## src/rtl/bp_update_sched_if.sv

```systemverilog
// Retire-side and predictor-side signal bundle for the branch update scheduler.
`ifndef WAYS
`define WAYS 2
`endif
`ifndef XLEN
`define XLEN 32
`endif

interface bp_update_sched_if #(
  parameter int WAYS  = `WAYS,
  parameter int XLEN  = `XLEN,
  parameter int DEPTH = 8
);
  localparam int CNT_W = $clog2(DEPTH) + 1;

  logic [WAYS-1:0]           in_valid;
  logic [WAYS-1:0][XLEN-1:0] in_PC;
  logic [WAYS-1:0]           in_direction;
  logic [WAYS-1:0][XLEN-1:0] in_target;
  logic                      in_ready;
  logic                      stall;
  logic [WAYS-1:0][XLEN-1:0] PC_update;
  logic [WAYS-1:0]           direction_update;
  logic [WAYS-1:0][XLEN-1:0] target_update;
  logic [WAYS-1:0]           valid_update;
  logic [CNT_W-1:0]          count;
  logic                      empty;

  // Retirement + predictor side (drives commits and stall).
  modport master (
    output in_valid, in_PC, in_direction, in_target, stall,
    input  in_ready, PC_update, direction_update, target_update, valid_update, count, empty
  );

  // Scheduler side.
  modport slave (
    input  in_valid, in_PC, in_direction, in_target, stall,
    output in_ready, PC_update, direction_update, target_update, valid_update, count, empty
  );
endinterface

```

## src/rtl/bp_update_sched.sv

```systemverilog
// Branch-predictor update scheduler: circular queue of committed branches,
// issues an in-order, index-conflict-free prefix per cycle.
`ifndef WAYS
`define WAYS 2
`endif
`ifndef XLEN
`define XLEN 32
`endif

module bp_update_sched #(
  parameter int WAYS     = `WAYS,
  parameter int XLEN     = `XLEN,
  parameter int DEPTH    = 8,
  parameter int IDX_BITS = 7
) (
  input logic               clock,
  input logic               reset,
  bp_update_sched_if.slave  bus
);
  localparam int PTR_W = $clog2(DEPTH);
  localparam int CNT_W = PTR_W + 1;

  logic [XLEN-1:0]  pc_mem  [DEPTH];
  logic [XLEN-1:0]  tgt_mem [DEPTH];
  logic [DEPTH-1:0] dir_mem;

  logic [PTR_W-1:0] head_q, head_d, tail_q, tail_d;
  logic [CNT_W-1:0] count_q, count_d, n_in, n_out;
  logic             in_ready;

  logic [PTR_W-1:0]    wr_ptr [WAYS];
  logic [PTR_W-1:0]    rd_ptr [WAYS];
  logic [IDX_BITS-1:0] cidx   [WAYS];
  logic [WAYS-1:0]     sel;

  logic [WAYS-1:0][XLEN-1:0] pc_q, pc_d, tgt_q, tgt_d;
  logic [WAYS-1:0]           dir_q, dir_d, vld_q, vld_d;

  // A whole group must fit so upstream never sees a partial accept.
  assign in_ready = (CNT_W'(DEPTH) - count_q) >= CNT_W'(WAYS);

  // Compact valid lanes onto consecutive slots starting at tail.
  always_comb begin
    n_in = '0;
    for (int l = 0; l < WAYS; l++) begin
      wr_ptr[l] = tail_q + n_in[PTR_W-1:0];
      if (bus.in_valid[l]) n_in = n_in + CNT_W'(1);
    end
    if (!in_ready) n_in = '0;
  end

  // Issue candidates are the oldest WAYS entries.
  for (genvar k = 0; k < WAYS; k++) begin : g_cand
    assign rd_ptr[k] = head_q + PTR_W'(k);
    assign cidx[k]   = pc_mem[rd_ptr[k]][IDX_BITS+1:2];
  end

  // Select the longest in-order prefix with no repeated predictor index.
  always_comb begin
    logic go;
    sel   = '0;
    n_out = '0;
    go    = !bus.stall;
    for (int k = 0; k < WAYS; k++) begin
      if (CNT_W'(k) >= count_q) go = 1'b0;
      for (int j = 0; j < k; j++)
        if (cidx[j] == cidx[k]) go = 1'b0;
      sel[k] = go;
      if (go) n_out = n_out + CNT_W'(1);
    end
  end

  // Selected entries land in the low lanes; everything else reads as zero.
  always_comb begin
    pc_d  = '0;
    tgt_d = '0;
    dir_d = '0;
    vld_d = '0;
    for (int k = 0; k < WAYS; k++) begin
      if (sel[k]) begin
        pc_d[k]  = pc_mem[rd_ptr[k]];
        tgt_d[k] = tgt_mem[rd_ptr[k]];
        dir_d[k] = dir_mem[rd_ptr[k]];
        vld_d[k] = 1'b1;
      end
    end
  end

  assign head_d  = head_q + n_out[PTR_W-1:0];
  assign tail_d  = tail_q + n_in[PTR_W-1:0];
  assign count_d = count_q + n_in - n_out;

  // Queue pointers and occupancy; reset drops every queued entry at once.
  always_ff @(posedge clock or negedge reset) begin
    if (!reset) begin
      head_q  <= '0;
      tail_q  <= '0;
      count_q <= '0;
    end else begin
      head_q  <= head_d;
      tail_q  <= tail_d;
      count_q <= count_d;
    end
  end

  // Entry storage; contents are don't-care until written.
  always_ff @(posedge clock) begin
    for (int l = 0; l < WAYS; l++) begin
      if (in_ready && bus.in_valid[l]) begin
        pc_mem[wr_ptr[l]]  <= bus.in_PC[l];
        tgt_mem[wr_ptr[l]] <= bus.in_target[l];
        dir_mem[wr_ptr[l]] <= bus.in_direction[l];
      end
    end
  end

  // Registered predictor update port.
  always_ff @(posedge clock or negedge reset) begin
    if (!reset) begin
      pc_q  <= '0;
      tgt_q <= '0;
      dir_q <= '0;
      vld_q <= '0;
    end else begin
      pc_q  <= pc_d;
      tgt_q <= tgt_d;
      dir_q <= dir_d;
      vld_q <= vld_d;
    end
  end

  assign bus.in_ready         = in_ready;
  assign bus.PC_update        = pc_q;
  assign bus.target_update    = tgt_q;
  assign bus.direction_update = dir_q;
  assign bus.valid_update     = vld_q;
  assign bus.count            = count_q;
  assign bus.empty            = (count_q == '0);
endmodule

```

## src/flat_wrapper.sv

```systemverilog
// flat-port wrapper written by rule: the top's interface ports become plain ports
module bp_update_sched_flat 
#(
  parameter int WAYS     = `WAYS,
  parameter int XLEN     = `XLEN,
  parameter int DEPTH    = 8,
  parameter int IDX_BITS = 7
)
  (clock, reset, bus_in_valid, bus_in_PC, bus_in_direction, bus_in_target, bus_stall, bus_in_ready, bus_PC_update, bus_direction_update, bus_target_update, bus_valid_update, bus_count, bus_empty);
  bp_update_sched_if #(.WAYS(WAYS), .XLEN(XLEN), .DEPTH(DEPTH)) bus_i ();
  input logic clock;
  input logic reset;
  input wire logic [$bits(bus_i.in_valid)-1:0] bus_in_valid;
  input wire logic [$bits(bus_i.in_PC)-1:0] bus_in_PC;
  input wire logic [$bits(bus_i.in_direction)-1:0] bus_in_direction;
  input wire logic [$bits(bus_i.in_target)-1:0] bus_in_target;
  input wire logic [$bits(bus_i.stall)-1:0] bus_stall;
  output wire logic [$bits(bus_i.in_ready)-1:0] bus_in_ready;
  output wire logic [$bits(bus_i.PC_update)-1:0] bus_PC_update;
  output wire logic [$bits(bus_i.direction_update)-1:0] bus_direction_update;
  output wire logic [$bits(bus_i.target_update)-1:0] bus_target_update;
  output wire logic [$bits(bus_i.valid_update)-1:0] bus_valid_update;
  output wire logic [$bits(bus_i.count)-1:0] bus_count;
  output wire logic [$bits(bus_i.empty)-1:0] bus_empty;
  assign bus_i.in_valid = bus_in_valid;
  assign bus_i.in_PC = bus_in_PC;
  assign bus_i.in_direction = bus_in_direction;
  assign bus_i.in_target = bus_in_target;
  assign bus_i.stall = bus_stall;
  assign bus_in_ready = bus_i.in_ready;
  assign bus_PC_update = bus_i.PC_update;
  assign bus_direction_update = bus_i.direction_update;
  assign bus_target_update = bus_i.target_update;
  assign bus_valid_update = bus_i.valid_update;
  assign bus_count = bus_i.count;
  assign bus_empty = bus_i.empty;
  bp_update_sched #(.WAYS(WAYS), .XLEN(XLEN), .DEPTH(DEPTH), .IDX_BITS(IDX_BITS)) u_core (.clock(clock), .reset(reset), .bus(bus_i));
endmodule
```

## config.mk

```make
export PLATFORM = asap7
export DESIGN_NAME = bp_update_sched_flat
export DESIGN_NICKNAME = d
export VERILOG_FILES = /design/src/rtl/bp_update_sched_if.sv /design/src/rtl/bp_update_sched.sv /design/src/flat_wrapper.sv
export SDC_FILE = /design/constraint.sdc
export NUM_CORES = 1
export LEC_CHECK = 0
export ABC_AREA = 1
export BUFFER_PORTS_ARGS = -buffer_cell BUFx4_ASAP7_75t_R
export CORE_MARGIN = 1
export CORE_UTILIZATION = 63
export CORNER = BC
export CTS_BUF_LIST = BUFx8_ASAP7_75t_R
export DETAILED_ROUTE_END_ITERATION = 8
export PLACE_DENSITY = 0.85
export SLEW_MARGIN = 20
export SYNTH_ARGS = -nofsm -noshare
export SYNTH_HDL_FRONTEND = slang
export SYNTH_SLANG_ARGS = --single-unit
```

## constraint.sdc

```tcl
# times in ps, capacitances in fF
create_clock -name clock -period 480 [get_ports clock]
set_input_delay 144 -clock clock [delete_from_list [all_inputs] [get_ports clock]]
set_output_delay 144 -clock clock [all_outputs]
set_load 1 [all_outputs]
```

==> flow_summary.json, run 1 <==
{
  "die_y_um": 31.4,
  "cts_tree": "built",
  "synth_ff_type": "DFFHQNx1",
  "synth_area_um2": 545,
  "cts_htree_levels": 3,
  "ys_seq_area_share_pct": 37.7,
  "fin_cells": 4904,
  "rsz0062_at_grt": "no",
  "r2r_start": "u_core.head_q[1]$_DFF_PN0_",
  "period_needed_ps": 493,
  "clk_latency_ps": 72,
  "startpoint": "u_core.head_q[1]$_DFF_PN0_",
  "outcome": "finished with violations",
  "clockBufferDepth": 3,
  "synthCells": 4389,
  "holdWs_ps": 48.1,
  "tightest_slew_ps": 285,
  "synth_cell_types": 40,
  "cp-endpoint": "u_core.bus.target_update[26]$_DFF_PN0_",
  "power_switching_w": 0.00572,
  "core_area_um2": 857,
  "avgViaCountPerCell": 9.14,
  "grt_util_all_layers_pct": 18.3,
  "hp-class": "reg2reg",
  "grt_max_degree": 107,
  "endpoint_kind": "register",
  "clk_pin_slew_ps": 13,
  "worstSetupStartpointType": "register",
  "power_frac_comb_pct": 58.5,
  "num_rows": 108,
  "cts_buffers": 77,
  "routedWlPerCell_um": 3.19,
  "relSlewSlack_pct": 10.9,
  "critPathMaxFanout": 105,
  "cts_sinks": 662,
  "grt-ovfl-total": 0,
  "ys_ff_latch": 662,
  "r2r-end": "u_core.bus.target_update[26]$_DFF_PN0_",
  "ff2ff_setup_slack_ps": -13,
  "finalSetupViolCount": 11,
  "violations": "setup timing",
  "die_w_um": 31.4,
  "power_frac_clock_pct": 11.5,
  "cts-root-buf": "BUFx8",
  "critPathKind": "reg2reg",
  "grt_pass1_wl_um": 22600,
  "dp.cells": 4764,
  "min_period_over_period_pct": 103,
  "r2r_cells": 8,
  "skew_ps": 5.69,
  "powerDensity_nw_per_um2": 24700,
  "dp_hpwl_um": 8890,
  "synthToLayoutAreaGrowth_pct": 7.68,
  "io_buffer_count": 272,
  "drc_errors": 0,
  "first_iter_violations": 1799,
  "cp_data_required_time_ps": 535,
  "avgSynthCellArea_um2": 0.124,
  "vias": 44800,
  "firstDrtPassIters": 5,
  "dieArea_um2": 987,
  "slew_viol_final": 0,
  "grt_pass1_vias": 38600,
  "antennaDiodeCount": 0,
  "drtAntennaViolNets": 0,
  "drive_above_1_share_pct": 28.1,
  "async_reset_ff_share_pct": 21.5,
  "postCtsHoldBufs": 0,
  "leakage_nw": 328,
  "place_congestion": 0.607,
  "min_from": "u_core.dir_mem[5]$_DFF_P_",
  "hold_violations": 0,
  "start_util_pct": 63.6,
  "io_pins": 273,
  "timing.fmax_mhz": 2030,
  "drv_cap": 0,
  "yosysWarnings": 1,
  "ir_drop_v": 0.0118,
  "nNetsFinal": 4714,
  "fin_ws_ps": -12.8,
  "p_int_w": 0.00880,
  "p_seq_share_pct": 30.0,
  "drt-total-wl_um": 15600,
  "switching_share_pct": 39.4,
  "cp.arrival_ps": 547
}
how the worst min path moves through the flow:
stage | slack, ps | cells after the start | to
after floorplan | 45 | 2 | u_core.dir_mem[0]$_DFF_P_
after global placement | 46 | 2 | u_core.dir_mem[5]$_DFF_P_
after detailed placement | 46 | 2 | u_core.dir_mem[0]$_DFF_P_
after CTS | 48 | 2 | u_core.dir_mem[5]$_DFF_P_
after global routing | 49 | 2 | u_core.pc_mem[4][12]$_DFFE_PP_
final | 48 | 2 | u_core.dir_mem[5]$_DFF_P_
what timing repair did:
item                                    in CTS  in global routing
gates resized for setup                      0                  8
endpoints found under the setup margin       0                  3
setup buffers                                0                  3
cells in the mapped netlist, types with 2 or more instances:
master         n  area share (%)
BUFx3          7            0.11
XOR2x2        16            0.47
BUFx2        377             5.0
FAx1           3            0.11
AO22x1       164             3.9
AO221x1      374              10
AOI221x1       4            0.15
AOI211x1       6            0.19
INVx1        738             5.9
XNOR2x2        7            0.21
OA211x2      245             5.2
OAI22x1        3           0.080
AND3x1       129             2.1
AO21x1       409             6.6
NAND3x1        3           0.088
NOR3x1         7            0.21
OR2x2          6           0.096
DFFASRHQNx1  142             9.9
OR5x1          2           0.043
DFFHQNx1     520              28
BUFx4f         8            0.17
OA21x2       312             5.8
OR4x1          2           0.037
AND2x2       215             3.5
NOR2x1       122             2.0
AOI21x1       49             1.0
OA221x2        4            0.17
OAI21x1       67             1.4
NAND2x1      339             5.4
INVx2          3           0.032
AOI22x1       15            0.40
OR3x1         35            0.56
AO32x1        49             1.0
critical path: stages (launching register included):
cell,delay (ps)
DFFASRHQNx1,61
BUFx6f,37
INVx11,38
BUFx3,60
BUFx6f,47
NAND2x1,40
OA211x2,25
OR3x1,13
AND3x1,20
registers in the layout (all words and copies together) (netlist names):
register                     flops
u_core.pc_mem                  256
u_core.tgt_mem                 256
u_core.bus.PC_update            64
u_core.bus.target_update        64
u_core.dir_mem                   8
u_core.bus.count                 4
u_core.head_q                    3
u_core.tail_q                    3
u_core.bus.direction_update      2
u_core.bus.valid_update          2
stage by stage:
step	TNS, ps	util (%)	cell area, um^2	total power (W)	setup WS, ps
5_1_grt	0	68.5	587	0.0148	2.17
3_5_place_dp	0	66.3	568	0.0127	17.3
2_1_floorplan	0	-	551	0.0114	68.0
4_1_cts	0	68.5	587	0.0143	13.9
3_3_place_gp	0	66.3	568	0.0126	24.1
6_report	-99.3	68.5	587	0.0145	-12.8
final cells by class:
cell class              count  area (um^2)
multi-input cells        2591          279
fillers                  4397          270
flip-flops and latches    662          205
repair buffers            360         37.2
inverters                 742         32.7
clock buffers              93         16.3
well taps                 271         7.90
tie cells                 142         6.21
clock inverters            43         2.11
routing by layer:
layer | GRT usage, % | share of wire, % | vias up | wire length, um
M1 | - | - | 15500 | -
M2 | 42.8 | 28 | 23300 | 4380
M3 | 35.7 | 45 | 5398 | 7090
M4 | 6.66 | 23 | 645 | 3530
M5 | 4.44 | 3.9 | 15 | 613
M6 | 0.0125 | 0.083 | 2 | 13
M7 | 0.00559 | 0.019 | - | 3
power by group through the flow:
stage,logic (W),clock network [W],registers [W]
finish,0.00850,0.00167,0.00436
detailed placement,0.00824,0,0.00441
global route,0.00870,0.00172,0.00440
floorplan,0.00704,0,0.00435
global placement,0.00816,0,0.00440
CTS,0.00826,0.00166,0.00435
placed cells by master, fill, tap and decap left out, types with 4 or more instances in the layout:
cell type / Yosys / final
NOR2x2: 1 / 20
BUFx4: 0 / 272
AOI21x1: 49 / 49
AND3x1: 129 / 126
INVx3: 1 / 5
NOR2x1: 122 / 104
OR3x1: 35 / 35
AO221x1: 374 / 374
INVx2: 3 / 12
XNOR2x2: 7 / 7
OA211x2: 245 / 245
AOI221x1: 4 / 4
AOI211x1: 6 / 6
BUFx3: 7 / 58
INVx1: 738 / 766
NAND2x1: 339 / 338
OR2x2: 6 / 6
BUFx6f: 1 / 30
AND2x2: 215 / 215
BUFx8: 0 / 93
AO22x1: 164 / 164
AOI22x1: 15 / 15
DFFHQNx1: 520 / 520
OA221x2: 4 / 4
AO32x1: 49 / 49
TIEHIx1: 1 / 142
AO21x1: 409 / 409
NOR3x1: 7 / 7
OAI21x1: 67 / 67
OA21x2: 312 / 312
DFFASRHQNx1: 142 / 142
XOR2x2: 16 / 16
logic make-up (layout without fill, tap and decap cells):
group / after synthesis / in the layout / share of synthesized area (%)
flip-flops: 662 / 662 / 37.7
buffers and inverters: 1136 / 1238 / 11.3
adder cells (fa/ha/maj): 3 / 3 / 0.112
AND/OR/NAND/NOR: 863 / 864 / 14.0
AO/OA/AOI/OAI: 1701 / 1701 / 36.1
other: 1 / 142 / 0.00802
XOR/XNOR: 23 / 23 / 0.677
(Power assumes the default switching activity.)
==> inputs of run 2 (changes only) <==
--- a/config.mk
+++ b/config.mk
@@ -7,12 +7,11 @@
 export LEC_CHECK = 0
 export ABC_AREA = 1
 export BUFFER_PORTS_ARGS = -buffer_cell BUFx4_ASAP7_75t_R
-export CORE_MARGIN = 1
-export CORE_UTILIZATION = 63
+export CORE_UTILIZATION = 65
 export CORNER = BC
 export CTS_BUF_LIST = BUFx8_ASAP7_75t_R
 export DETAILED_ROUTE_END_ITERATION = 8
-export PLACE_DENSITY = 0.85
+export PLACE_DENSITY = 0.88
 export SLEW_MARGIN = 20
 export SYNTH_ARGS = -nofsm -noshare
 export SYNTH_HDL_FRONTEND = slang
==> constraint.sdc (replaced) <==
# times in ps, capacitances in fF
create_clock -name clock -period 610 [get_ports clock]
set_input_delay 183 -clock clock [delete_from_list [all_inputs] [get_ports clock]]
set_output_delay 183 -clock clock [all_outputs]
set_load 1 [all_outputs]
==> run 2 against run 1 <==
The flow now finishes without violations. Critical path depth grew 4. Die area shrank 2.9%. Via count shrank 0.32%. Largest cell class unchanged. Core utilization grew 2.2 points. Clock skew shrank 0.93 ps. Largest power group unchanged. Worst setup slack gained 140 ps. Clock-buffer cell count grew 1. Flip-flop and latch count is the same. Clock power shrank 21%.
==> flow_summary.json, run 2 (synthesis results as in run 1) <==
{
  "core_area_um2": 827,
  "ff_latch_area_um2": 205,
  "crit_family": "XOR/XNOR gates",
  "tightest_slew_ps": 226,
  "postCtsHoldBufs": 0,
  "antennaDiodeCount": 0,
  "place_area_um2": 565,
  "grt_util_all_layers_pct": 18.3,
  "hold_violations": 0,
  "place_worst_setup_slack_ps": 111,
  "cp_data_required_time_ps": 667,
  "wl_m3_um": 7170,
  "drc_errors": 0,
  "m4_wirelength_um": 3310,
  "cts-root-buf": "BUFx8",
  "power.total_w": 0.0114,
  "dieArea_um2": 958,
  "grt_pass1_wl_um": 22100,
  "critPathKind": "reg2reg",
  "drt-total-wl_um": 15200,
  "relSlewSlack_pct": 29.3,
  "cts_sinks": 662,
  "min_period_over_period_pct": 79.1,
  "fin_setup_tns_ps": 0,
  "grt_pass1_vias": 38200,
  "first_iter_violations": 1564,
  "layout_commonest_cell": "INVx1",
  "cts_tree": "built",
  "synthToLayoutAreaGrowth_pct": 7.21,
  "leakage_nw": 325,
  "drv_cap": 0,
  "dp_hpwl_um": 8670,
  "worstPathCellList": "NOR2x2 -> XOR2x2 -> AOI21x1 -> NOR2x1 -> XOR2x2 -> NAND2x1 -> NOR2x1 -> AOI21x1 -> FAx1 -> INVx1 -> FAx1 -> XOR2x2",
  "design_area_um2": 584,
  "num_rows": 106,
  "slowest_stage": "NOR2x2",
  "finalSetupViolCount": 0,
  "critPathMaxFanout": 42,
  "cts_setup_buffers": 0,
  "skew_ps": 4.76,
  "cts_buffers": 77,
  "period_needed_ps": 483,
  "final_cell_mix": "INVx1, DFFHQNx1, AO21x1",
  "start_util_pct": 65.9,
  "slew_viol_final": 0,
  "die_y_um": 31.0,
  "cts_htree_levels": 3,
  "drive_above_1_share_pct": 27.7,
  "slowest_delay_ps": 80,
  "timing.fmax_mhz": 2070,
  "dp.cells": 4736,
  "rsz0062_at_grt": "no",
  "fin_cells": 4876,
  "grt-ovfl-total": 0,
  "fin_ws_ps": 127,
  "clockBufferDepth": 3,
  "clk_latency_ps": 71,
  "outcome": "finished clean",
  "endpoint_kind": "register",
  "firstDrtPassIters": 4,
  "die_w_um": 31.0,
  "vias": 44700,
  "grt_max_degree": 139,
  "cpMostUsedCell": "XOR2x2",
  "avgViaCountPerCell": 9.17,
  "hp-class": "reg2reg",
  "path_buf_inv": 1,
  "powerDensity_nw_per_um2": 19500,
  "multiInputGateArea_um2": 279,
  "nNetsFinal": 4689,
  "cts_resized": 0,
  "worstSetupStartpointType": "register",
  "ir_drop_v": 0.00786,
  "cp.arrival_ps": 540,
  "place_congestion": 0.577,
  "io_pins": 273,
  "ff2ff_setup_slack_ps": 127,
  "io_buffer_count": 272,
  "clk_pin_slew_ps": 13,
  "routedWlPerCell_um": 3.13,
  "drtAntennaViolNets": 0,
  "nFillCells": 4297,
  "wl_m2_um": 4230
}
[run 2: changes by cell type in the layout (fill, tap and decap cells not counted), moves of 2 or more]
cell     previous run  this run
INVx1             766       770
BUFx3              58        44
INVx3               5         2
BUFx6f             30        18
BUFx16f             0         2
[run 2: final cells by class]
cell class                 count  share of cell area, %
multi-input combinational   2590                   47.7
sequential                   662                   35.2
timing repair buffer         336                   5.97
inverter                     742                   5.59
clock buffer                  94                   2.81
tap                          266                   1.33
tie                          142                   1.06
clock inverter                44                  0.354
[run 2: worst reg2reg max path: stages, from the launching register on]
cell	delay (ps)
DFFASRHQNx1	71
NOR2x2	80
XOR2x2	72
AOI21x1	19
NOR2x1	18
XOR2x2	24
NAND2x1	11
NOR2x1	9
AOI21x1	18
FAx1	68
INVx1	30
FAx1	19
XOR2x2	29
[run 2: where the power goes]
part,internal [W],switching [W],total (W)
logic,0.00320,0.00343,0.00664
registers,0.00301,0.000421,0.00343
clock network,0.000710,0.000611,0.00132
total,0.00692,0.00446,0.0114
[run 2: worst paths after layout]
| path | from | to | depth (start not counted) |
|---|---|---|---|
| max reg2reg | u_core.head_q[1]$_DFF_PN0_ | u_core.bus.count[2]$_DFF_PN0_ | 12 |
| min reg2reg | u_core.dir_mem[5]$_DFF_P_ | u_core.dir_mem[5]$_DFF_P_ | 2 |
| min | u_core.dir_mem[5]$_DFF_P_ | u_core.dir_mem[5]$_DFF_P_ | 2 |
| max | u_core.head_q[1]$_DFF_PN0_ | u_core.bus.count[2]$_DFF_PN0_ | 12 |
| max in group asynchronous | reset | u_core.bus.PC_update[43]$_DFF_PN0_ | 2 |
| min in group asynchronous | reset | u_core.bus.PC_update[31]$_DFF_PN0_ | 1 |
[run 2: metal layers]
metal	track usage, %	share of wire (%)
M2	42.6	28
M3	37.1	47
M4	6.14	22
M5	3.94	3.5
M6	0	0.039
M7	0	0.020
[run 2: stage by stage]
step           hold slack (ps)  util (%)
2_1_floorplan             44.8         -
3_3_place_gp              46.2      68.4
3_5_place_dp              46.4      68.4
4_1_cts                   47.1      70.6
5_1_grt                   48.3      70.7
6_report                  47.9      70.7
==> inputs of run 3 (changes only) <==
--- a/config.mk
+++ b/config.mk
@@ -7,11 +7,11 @@
 export LEC_CHECK = 0
 export ABC_AREA = 1
 export BUFFER_PORTS_ARGS = -buffer_cell BUFx4_ASAP7_75t_R
-export CORE_UTILIZATION = 65
+export CORE_UTILIZATION = 57
 export CORNER = BC
 export CTS_BUF_LIST = BUFx8_ASAP7_75t_R
 export DETAILED_ROUTE_END_ITERATION = 8
-export PLACE_DENSITY = 0.88
+export PLACE_DENSITY = 0.82
 export SLEW_MARGIN = 20
 export SYNTH_ARGS = -nofsm -noshare
 export SYNTH_HDL_FRONTEND = slang
==> constraint.sdc (replaced) <==
# times in ps, capacitances in fF
create_clock -name clock -period 425 [get_ports clock]
set_input_delay 127.5 -clock clock [delete_from_list [all_inputs] [get_ports clock]]
set_output_delay 127.5 -clock clock [all_outputs]
set_load 1 [all_outputs]
==> run 3 against run 2 <==
Clock skew increased by 0.74 ps. Fmax increased by 17%. Clock-buffer cell count increased by 1. Power increased by 45%. Non-clock buffer count increased by 44. Clock power increased by 46%. Die area increased by 13%. Sequential share of layout area decreased by 0.35 points. Register-to-register slack got worse by 110 ps. Routed wire length increased by 5.4%. Largest power group unchanged.
==> flow_summary.json, run 3 (synthesis results as in run 1) <==
{
  "min_from": "u_core.dir_mem[0]$_DFF_P_",
  "grt-ovfl-total": 0,
  "cts-root-buf": "BUFx8",
  "routedWlPerCell_um": 3.25,
  "die_y_um": 32.9,
  "place_congestion": 0.596,
  "cts_tree": "built",
  "hp-class": "reg2reg",
  "switching_share_pct": 39.4,
  "fin_cells": 4948,
  "multiInputGateArea_um2": 279,
  "finalSetupViolCount": 0,
  "worstSetupStartpointType": "register",
  "path_buf_inv": 2,
  "dp_hpwl_um": 9270,
  "synthToLayoutAreaGrowth_pct": 8.28,
  "cts_htree_levels": 3,
  "ir_drop_v": 0.0154,
  "nNetsFinal": 4735,
  "nFillCells": 4936,
  "fin_setup_tns_ps": 0,
  "power_frac_clock_pct": 11.7,
  "postCtsHoldBufs": 0,
  "hold_violations": 0,
  "dp.cells": 4801,
  "start_util_pct": 57.3,
  "grt_pass1_vias": 38300,
  "grt_pass1_wl_um": 23000,
  "power_switching_w": 0.00650,
  "skew_ps": 5.51,
  "avgViaCountPerCell": 9.11,
  "grt_max_degree": 129,
  "slowest_stage": "DFFASRHQNx1",
  "antennaDiodeCount": 0,
  "critPathKind": "reg2reg",
  "power.total_w": 0.0165,
  "cts_setup_buffers": 0,
  "outcome": "finished clean",
  "p_seq_share_pct": 29.9,
  "relSlewSlack_pct": 10.9,
  "drv_cap": 0,
  "cpMostUsedCell": "NOR2x1",
  "min_period_over_period_pct": 96.7,
  "period_needed_ps": 411,
  "endpoint_kind": "register",
  "first_iter_violations": 2007,
  "firstDrtPassIters": 6,
  "slowest_delay_ps": 78,
  "ff_latch_area_um2": 205,
  "drtAntennaViolNets": 0,
  "cts_sinks": 662,
  "drt-total-wl_um": 16100,
  "powerDensity_nw_per_um2": 28000,
  "cp_data_required_time_ps": 483,
  "num_rows": 114,
  "cts_resized": 0,
  "power_frac_comb_pct": 58.4,
  "layout_commonest_cell": "INVx1",
  "final_cell_mix": "INVx1, DFFHQNx1, AO21x1",
  "dieArea_um2": 1080,
  "slew_viol_final": 0,
  "clk_pin_slew_ps": 12,
  "die_w_um": 32.9,
  "critPathMaxFanout": 10,
  "cp.arrival_ps": 469,
  "io_pins": 273,
  "startpoint": "u_core.head_q[0]$_DFF_PN0_",
  "core_area_um2": 951,
  "worstPathCellList": "NAND2x1 -> INVx1 -> AOI22x1 -> AOI21x1 -> NOR2x1 -> NOR2x1 -> OAI21x1 -> NOR2x1 -> AOI21x1 -> FAx1 -> INVx1 -> FAx1 -> XOR2x2",
  "rsz0062_at_grt": "no",
  "leakage_nw": 331,
  "io_buffer_count": 272,
  "cts_buffers": 79,
  "drc_errors": 0,
  "timing.fmax_mhz": 2430,
  "p_int_w": 0.0100,
  "r2r_start": "u_core.head_q[0]$_DFF_PN0_",
  "vias": 45100,
  "clk_latency_ps": 74,
  "tightest_slew_ps": 285,
  "crit_family": "simple AND/OR/NAND/NOR gates",
  "clockBufferDepth": 3,
  "drive_above_1_share_pct": 28.3,
  "grt_util_all_layers_pct": 17.2
}
-- run 3: cell count changes in the layout (fill, tap and decap cells not counted) --
cell / delta
AND3x1: +1
AND3x2: -1
BUFx16f: -1
BUFx3: +26
BUFx6f: +19
BUFx8: +1
INVx1: +6
INVx2: -1
INVx3: +2
-- run 3: path summary, 6_finish.rpt --
path                       slack [ps]  cells past startpoint                                     end
min in group asynchronous          73                      1  u_core.bus.target_update[40]$_DFF_PN0_
hold / removal                     48                      2               u_core.dir_mem[0]$_DFF_P_
max in group asynchronous         274                      2              u_core.tail_q[2]$_DFF_PN0_
setup / recovery                   14                     13           u_core.bus.count[2]$_DFF_PN0_
hold reg to reg                    48                      2               u_core.dir_mem[0]$_DFF_P_
setup reg to reg                   14                     13           u_core.bus.count[2]$_DFF_PN0_
-- run 3: layout make-up --
class / count / share of cell area [%]
clock buffers: 95 / 2.82
clock inverters: 51 / 0.410
inverters: 742 / 5.53
multi-input cells: 2590 / 47.3
flip-flops and latches: 662 / 34.8
well taps: 286 / 1.41
tie cells: 142 / 1.05
repair buffers: 380 / 6.71
-- run 3: worst register-to-register path, stage delays in order, from the launching register on --
cell and delay, ps:
DFFASRHQNx1 78, NAND2x1 63, INVx1 32, AOI22x1 20, AOI21x1 10, NOR2x1 17, NOR2x1 12, OAI21x1 11
NOR2x1 12, AOI21x1 20, FAx1 48, INVx1 22, FAx1 23, XOR2x2 30
-- run 3: power groups by stage --
| stage | logic [W] | clock network (W) | registers [W] |
|---|---|---|---|
| CTS | 0.00939 | 0.00191 | 0.00493 |
| floorplan | 0.00795 | 0 | 0.00491 |
| global route | 0.00987 | 0.00199 | 0.00498 |
| finish | 0.00964 | 0.00193 | 0.00494 |
| detailed placement | 0.00937 | 0 | 0.00500 |
| global placement | 0.00929 | 0 | 0.00499 |
-- run 3: routing by layer --
metal	routed length, um	vias to the layer above	GRT usage [%]
M5	680	20	4.46
M6	5	5	0
M1	-	15500	-
M7	6	-	0.0309
M4	3270	627	6.10
M2	4590	23800	39.0
M3	7520	5118	34.4
-- run 3: per-stage QoR --
step | setup slack [ps] | utilization, % | hold slack, ps | area, um^2
2_1_floorplan | 13.0 | - | 44.8 | 551
3_3_place_gp | 27.0 | 60.0 | 46.3 | 571
3_5_place_dp | 20.7 | 60.0 | 46.9 | 571
4_1_cts | 18.7 | 62.1 | 47.7 | 590
5_1_grt | 2.91 | 62.1 | 48.7 | 590
6_report | 14.0 | 62.1 | 47.9 | 590
